### src/rtl/mem_wait_ctrl_if.sv
// mem_wait_ctrl_if: MEM-stage request/response bundle between the pipeline and
// the multi-cycle data memory. The pipeline side is the master, the memory is
// the slave.
interface mem_wait_ctrl_if #(
    parameter int ADDR_W = 32,
    parameter int DATA_W = 32
);
    logic              mem_r_en;
    logic              mem_w_en;
    logic [ADDR_W-1:0] address;
    logic [DATA_W-1:0] data_in;
    logic [DATA_W-1:0] mem_result;
    logic              ready;
    logic              freeze;
    logic              out_of_range;
    logic              busy;

    modport master (
        output mem_r_en, mem_w_en, address, data_in,
        input  mem_result, ready, freeze, out_of_range, busy
    );

    modport slave (
        input  mem_r_en, mem_w_en, address, data_in,
        output mem_result, ready, freeze, out_of_range, busy
    );
endinterface

### src/rtl/mem_wait_ctrl.sv
// mem_wait_ctrl: multi-cycle data memory for the MEM stage. Each access holds
// the pipeline through freeze for WAIT_CYCLES cycles and finishes with a single
// ready pulse. Optional macro MEM_READ_BYPASS_EN adds a last-write register so
// a read that hits the most recently written word completes in one cycle.
module mem_wait_ctrl #(
    parameter int DATA_W      = 32,
    parameter int ADDR_W      = 32,
    parameter int DEPTH       = 64,
    parameter int BASE_ADDR   = 1024,
    parameter int WAIT_CYCLES = 4
) (
    input logic           clk,
    input logic           rst,
    mem_wait_ctrl_if.slave bus
);
    localparam int IDX_W = $clog2(DEPTH);
    localparam int CNT_W = (WAIT_CYCLES > 1) ? $clog2(WAIT_CYCLES) : 1;
    localparam logic [ADDR_W-1:0] BASE     = ADDR_W'(BASE_ADDR);
    localparam logic [ADDR_W-1:0] WINDOW   = ADDR_W'(4 * DEPTH);
    localparam logic [CNT_W-1:0]  CNT_LOAD = CNT_W'(WAIT_CYCLES - 1);
    localparam bit SINGLE_CYCLE = (WAIT_CYCLES == 1);

    typedef enum logic [1:0] {
        IDLE = 2'd0,
        BUSY = 2'd1,
        DONE = 2'd2
    } state_t;

    state_t            state;
    logic [CNT_W-1:0]  cnt;
    logic              write_q;
    logic [ADDR_W-1:0] addr_q;
    logic [DATA_W-1:0] data_q;
    logic [DATA_W-1:0] mem [DEPTH];

    logic              req;
    logic [ADDR_W-1:0] in_off;
    logic              in_range;
    logic [IDX_W-1:0]  in_idx;
    logic [ADDR_W-1:0] q_off;
    logic              q_range;
    logic [IDX_W-1:0]  q_idx;
    logic              bypass_hit;
    logic              enter_done;
    logic              c_write;
    logic              c_range;
    logic [IDX_W-1:0]  c_idx;
    logic [DATA_W-1:0] c_data;
    logic [DATA_W-1:0] read_data;

`ifdef MEM_READ_BYPASS_EN
    logic              lw_valid;
    logic [IDX_W-1:0]  lw_idx;
    logic [DATA_W-1:0] lw_data;
`endif

    // Decode the live request and the captured one, and pick which of them is
    // the access finishing on the coming edge (live only for a one-cycle path).
    always_comb begin
        req      = bus.mem_r_en | bus.mem_w_en;
        in_off   = bus.address - BASE;
        in_range = (bus.address >= BASE) && (in_off < WINDOW);
        in_idx   = in_off[IDX_W+1:2];
        q_off    = addr_q - BASE;
        q_range  = (addr_q >= BASE) && (q_off < WINDOW);
        q_idx    = q_off[IDX_W+1:2];

        bypass_hit = 1'b0;
`ifdef MEM_READ_BYPASS_EN
        bypass_hit = (state == IDLE) && bus.mem_r_en && !bus.mem_w_en &&
                     in_range && lw_valid && (lw_idx == in_idx);
`endif

        enter_done = ((state == IDLE) && req && (SINGLE_CYCLE || bypass_hit)) ||
                     ((state == BUSY) && (cnt == CNT_W'(1)));

        if (state == IDLE) begin
            c_write = bus.mem_w_en;
            c_range = in_range;
            c_idx   = in_idx;
            c_data  = bus.data_in;
        end else begin
            c_write = write_q;
            c_range = q_range;
            c_idx   = q_idx;
            c_data  = data_q;
        end

        read_data = c_range ? mem[c_idx] : '0;
`ifdef MEM_READ_BYPASS_EN
        if (bypass_hit) begin
            read_data = lw_data;
        end
`endif
    end

    // Stall the pipeline from the first request cycle until DONE; reset drops it at once.
    assign bus.freeze = !rst && (((state == IDLE) && req) || (state == BUSY));

    // Access sequencer: capture, count wait states, then present the result for one cycle.
    always_ff @(posedge clk) begin
        if (rst) begin
            state            <= IDLE;
            cnt              <= '0;
            write_q          <= 1'b0;
            addr_q           <= '0;
            data_q           <= '0;
            bus.mem_result   <= '0;
            bus.ready        <= 1'b0;
            bus.out_of_range <= 1'b0;
            bus.busy         <= 1'b0;
        end else begin
            bus.ready        <= enter_done;
            bus.out_of_range <= enter_done && !c_range;
            if (enter_done && !c_write) begin
                bus.mem_result <= read_data;
            end
            case (state)
                IDLE: begin
                    if (req) begin
                        write_q  <= bus.mem_w_en;
                        addr_q   <= bus.address;
                        data_q   <= bus.data_in;
                        cnt      <= CNT_LOAD;
                        bus.busy <= 1'b1;
                        state    <= (SINGLE_CYCLE || bypass_hit) ? DONE : BUSY;
                    end
                end
                BUSY: begin
                    cnt <= cnt - CNT_W'(1);
                    if (cnt == CNT_W'(1)) begin
                        state <= DONE;
                    end
                end
                DONE: begin
                    bus.busy <= 1'b0;
                    state    <= IDLE;
                end
                default: begin
                    bus.busy <= 1'b0;
                    state    <= IDLE;
                end
            endcase
        end
    end

    // Storage array: cleared during reset, written on the edge that enters DONE.
    always_ff @(posedge clk) begin
        if (rst) begin
            for (int i = 0; i < DEPTH; i++) begin
                mem[i] <= '0;
            end
        end else if (enter_done && c_write && c_range) begin
            mem[c_idx] <= c_data;
        end
    end

`ifdef MEM_READ_BYPASS_EN
    // Remember the most recent committed write so a matching read can skip the wait.
    always_ff @(posedge clk) begin
        if (rst) begin
            lw_valid <= 1'b0;
            lw_idx   <= '0;
            lw_data  <= '0;
        end else if (enter_done && c_write && c_range) begin
            lw_valid <= 1'b1;
            lw_idx   <= c_idx;
            lw_data  <= c_data;
        end
    end
`endif
endmodule
### src/flat_wrapper.sv
// flat-port wrapper written by rule: the top's interface ports become plain ports
module mem_wait_ctrl_flat 
#(
    parameter int DATA_W      = 32,
    parameter int ADDR_W      = 32,
    parameter int DEPTH       = 64,
    parameter int BASE_ADDR   = 1024,
    parameter int WAIT_CYCLES = 4
)
  (clk, rst, bus_mem_r_en, bus_mem_w_en, bus_address, bus_data_in, bus_mem_result, bus_ready, bus_freeze, bus_out_of_range, bus_busy);
  mem_wait_ctrl_if #(.ADDR_W(ADDR_W), .DATA_W(DATA_W)) bus_i ();
  input logic clk;
  input logic rst;
  input wire logic [$bits(bus_i.mem_r_en)-1:0] bus_mem_r_en;
  input wire logic [$bits(bus_i.mem_w_en)-1:0] bus_mem_w_en;
  input wire logic [$bits(bus_i.address)-1:0] bus_address;
  input wire logic [$bits(bus_i.data_in)-1:0] bus_data_in;
  output wire logic [$bits(bus_i.mem_result)-1:0] bus_mem_result;
  output wire logic [$bits(bus_i.ready)-1:0] bus_ready;
  output wire logic [$bits(bus_i.freeze)-1:0] bus_freeze;
  output wire logic [$bits(bus_i.out_of_range)-1:0] bus_out_of_range;
  output wire logic [$bits(bus_i.busy)-1:0] bus_busy;
  assign bus_i.mem_r_en = bus_mem_r_en;
  assign bus_i.mem_w_en = bus_mem_w_en;
  assign bus_i.address = bus_address;
  assign bus_i.data_in = bus_data_in;
  assign bus_mem_result = bus_i.mem_result;
  assign bus_ready = bus_i.ready;
  assign bus_freeze = bus_i.freeze;
  assign bus_out_of_range = bus_i.out_of_range;
  assign bus_busy = bus_i.busy;
  mem_wait_ctrl #(.DATA_W(DATA_W), .ADDR_W(ADDR_W), .DEPTH(DEPTH), .BASE_ADDR(BASE_ADDR), .WAIT_CYCLES(WAIT_CYCLES)) u_core (.clk(clk), .rst(rst), .bus(bus_i));
endmodule
### config.mk
export PLATFORM = asap7
export DESIGN_NAME = mem_wait_ctrl_flat
export DESIGN_NICKNAME = d
export VERILOG_FILES = /design/src/rtl/mem_wait_ctrl_if.sv /design/src/rtl/mem_wait_ctrl.sv /design/src/flat_wrapper.sv
export SDC_FILE = /design/constraint.sdc
export NUM_CORES = 2
export LEC_CHECK = 0
export BUFFER_PORTS_ARGS = -buffer_cell BUFx2_ASAP7_75t_R
export CAP_MARGIN = 25
export CORE_AREA = 1.5 1.5 53.1 53.3
export CORNER = WC
export DETAILED_ROUTE_END_ITERATION = 7
export DIE_AREA = 0 0 54.6 54.8
export GPL_TIMING_DRIVEN = 0
export PLACE_DENSITY = 0.73
export SETUP_SLACK_MARGIN = 10.0
export SYNTH_ARGS = -nofsm -noshare
export SYNTH_HDL_FRONTEND = slang
export SYNTH_SLANG_ARGS = --single-unit
export TNS_END_PERCENT = 100
### constraint.sdc
# times in ps, capacitances in fF
create_clock -name clk -period 1408 [get_ports clk]
set_input_delay 140.8 -clock clk [delete_from_list [all_inputs] [get_ports clk]]
set_output_delay 140.8 -clock clk [all_outputs]
set_load 1 [all_outputs]
==> results_dict.tcl <==
set metrics [dict create \
    p_total_w 0.00341 \
    status "complete, but fails checks" \
    maxSlewHeadroom_pct -6.43 \
    clkLatencyLatePin_ps 170 \
    p_leak_nw 23400 \
    synth_warnings 1 \
    cts.reportedPaths.clkPinSlew_ps 23 \
    pin_count 104 \
    cts.path.max_buffers 3 \
    slew_viol_final 8 \
    synth-simple-area-share_pct 19.8 \
    fill_cells 13200 \
    p_per_area_nw_per_um2 2200 \
    start_util_pct 54.7 \
    placement.io_buffers 100 \
    die_area_um2 2990 \
    finalSetupViolCount 0 \
    fmax_mhz 891 \
    synth-xor-area-share_pct 0.0331 \
    drtPass1Iterations 8 \
    rr_worst_depth 11 \
    start_kind "flip-flop" \
    post-route-period-util_pct 79.7 \
    worst_slack_ps 285 \
    antenna_cells 0 \
    cts_resized 0 \
    seq_area_um2 627 \
    cts_root_buffer "BUFx16f" \
    min_path_type "primary input to flip-flop" \
    route.m4.wl_mm 17.2 \
    grt_pass1_wl_mm 89.6 \
    area.growth.synth_to_final_pct 6.50 \
    syn_avg_cell_area_um2 0.138 \
    r2r_end "u_core.mem[43][2]" \
    path_max_fanout 10 \
    grt_pass1_vias 101000 \
    synth-seq-cells 2150 \
    syn-cell-area_um2 1450 \
    drive_above_1_share_pct 25.3 \
    grt_overflow 0 \
    drt_iter0_drc 4438 \
    setup_tns_ps 0 \
    m2_length_mm 16.3 \
    fin_nets 10800 \
    ctsHtreeMaxLevel 3 \
    multi_input_area_um2 709 \
    max-vdd-ir-drop_mv 1.97 \
    cts_buffers 118 \
    cts_tree "built" \
    synth_cells 10500 \
    cp-end-kind "flip-flop" \
    tightest_slew_ps 341 \
    maxCapViolCount 0 \
    post-route-min-period_ps 1123 \
    yosys.area_share.adder_pct 0 \
    grt_setup_unrepaired "false" \
    synth_sequential_area_ratio_pct 43.1 \
    synth_nets 10600 \
    wl_per_cell_um 6.27 \
    setup.worst_path.start "u_core.state[0]" \
    place.gp.congestion 0.817 \
    die_y_um 54.8 \
    cp_data_arrival_time_ps 1240 \
    min_path_cells 3 \
    ant_nets 0 \
    cts.sinks 2150 \
    required_ps 1525 \
    grt_usage_pct 27.2 \
    cts_setup_buffers 0 \
    crit_type "flip-flop to flip-flop" \
    via_count 131000 \
    holdPathEnd "u_core.write_q" \
    preCtsSetupSlack_ps 359 \
    reg2reg_from "u_core.state[0]" \
    hold_start "bus_mem_w_en" \
    synth_compound_area_share_pct 28.9 \
    core_area_um2 2660 \
    hold_buffers 0 \
    rows 191 \
    drcViolationCount 0 \
    synthArstFlopShare_pct 0 \
    yosysUniqueCellTypes 36 \
    grt_max_degree 26 \
    top_layer "M7" \
    die_w_um 54.6 \
    routed_wl_mm 71.7 \
    final_util_pct 58.2 \
    fin_skew_ps 31.6 \
    synth_comb_area_leader "compound AO/OA/AOI/OAI gates" \
    violations "slew limit" \
    synthFlopType "DFFHQNx1" \
    routed-wl-m3_mm 28.4 \
    routed_via_density 11.4 \
    r2r_slack_ps 285 \
    dp_hpwl_mm 50.6 \
    finalHoldViolations 0 \
]
==> cell usage in the layout, fill, tap and decap left out, types with 18 or more instances in the layout <==
cell	count
AO221x1	37
NAND2x1	65
NOR2x1	128
BUFx3	353
AO21x1	914
BUFx24	127
BUFx4f	20
BUFx6f	39
BUFx10	18
AND4x1	290
OR4x1	47
AND3x1	167
OR2x2	407
OA211x2	169
INVx1	50
OR3x1	2070
BUFx2	1069
DFFHQNx1	2150
BUFx12f	33
INVx3	21
OA22x2	294
OAI21x1	2049
OA21x2	133
AOI21x1	28
OAI22x1	95
==> worst max-delay path by stage <==
stage | endpoint | depth (start not counted)
3_3_place_gp | u_core.mem[28][25] | 11
2_1_floorplan | u_core.mem[0][21] | 10
5_1_grt | u_core.mem[43][9] | 11
6_report | u_core.mem[43][2] | 11
4_1_cts | u_core.mem[43][4] | 11
3_5_place_dp | u_core.mem[44][3] | 11
==> through the flow <==
stage,hold WS (ps),cells,area [um^2]
after detailed placement,91.7,11200,1480
after CTS,7.56,11400,1550
final,19.8,11400,1550
after global placement,91.1,11200,1480
after global routing,20.9,11400,1550
after floorplan,74.7,10500,1450
==> state kept, by name, summed over array words and instances, names as in the netlist <==
signal                   cells
u_core.bus.out_of_range      1
u_core.bus.busy              1
u_core.mem                2048
u_core.cnt                   2
u_core.state                 2
u_core.bus.ready             1
u_core.bus.mem_result       32
u_core.data_q               32
u_core.write_q               1
u_core.addr_q               30
==> cell families after synthesis <==
| logic type | count (synthesis) |
|---|---|
| compound gates | 3732 |
| flops | 2150 |
| buf+inv | 1437 |
| xor+xnor | 3 |
| simple gates | 3224 |
==> routing by layer <==
layer	GRT usage (%)	vias up
M2	46.7	68600
M3	46.3	18200
M1	-	38100
M7	1.13	-
M4	24.0	4682
M6	3.06	174
M5	17.2	1020
==> power breakdown <==
part	leakage, nW	internal (W)	switching (W)
logic	16500	0.0000890	0.000482
registers	5400	0.00143	0.00000494
clock network	1500	0.000821	0.000551
total	23400	0.00234	0.00104
==> area by class of cell <==
| cell class | instances | area share (%) |
|---|---|---|
| Buffer | 1387 | 7.48 |
| Sequential cell | 2150 | 40.5 |
| Clock buffer | 182 | 4.17 |
| Tap cell | 575 | 1.08 |
| Clock inverter | 41 | 0.375 |
| Multi-Input combinational cell | 6959 | 45.8 |
| Inverter | 50 | 0.141 |
| Timing Repair Buffer | 100 | 0.471 |
==> Yosys cell counts, types with 3 or more instances <==
cell	n	area (um^2)
AND2x2	11	0.962
AND3x1	167	14.6
AND4x1	290	29.6
AND5x1	7	0.816
AO21x1	914	80.0
AO221x1	37	5.39
AO31x2	4	0.933
AOI21x1	28	3.27
BUFx12f	33	8.66
BUFx2	951	69.3
BUFx3	353	30.9
BUFx4f	10	1.17
BUFx6f	39	5.69
DFFHQNx1	2150	627
INVx1	50	2.19
NAND2x1	65	5.69
NAND3x1	3	0.481
NOR2x1	128	11.2
OA211x2	169	19.7
OA21x2	133	13.6
OA222x2	8	1.40
OA22x2	294	42.9
OAI21x1	2049	239
OAI22x1	95	13.9
OR2x2	407	35.6
OR3x1	2070	181
OR3x2	8	0.816
OR4x1	47	4.80
OR5x1	17	1.98
XNOR2x2	3	0.481
==> critical path, cell delays in order (launching register included) <==
cell and delay, ps:
DFFHQNx1 121, NAND2x2 73, BUFx2 111, NAND2x1 48
NAND2x1 32, BUFx2 69, AO21x1 158, BUFx2 169
NOR2x1 112, BUFx3 69, OR3x1 56, OAI21x1 15
Power figures use the tool's default switching activity.
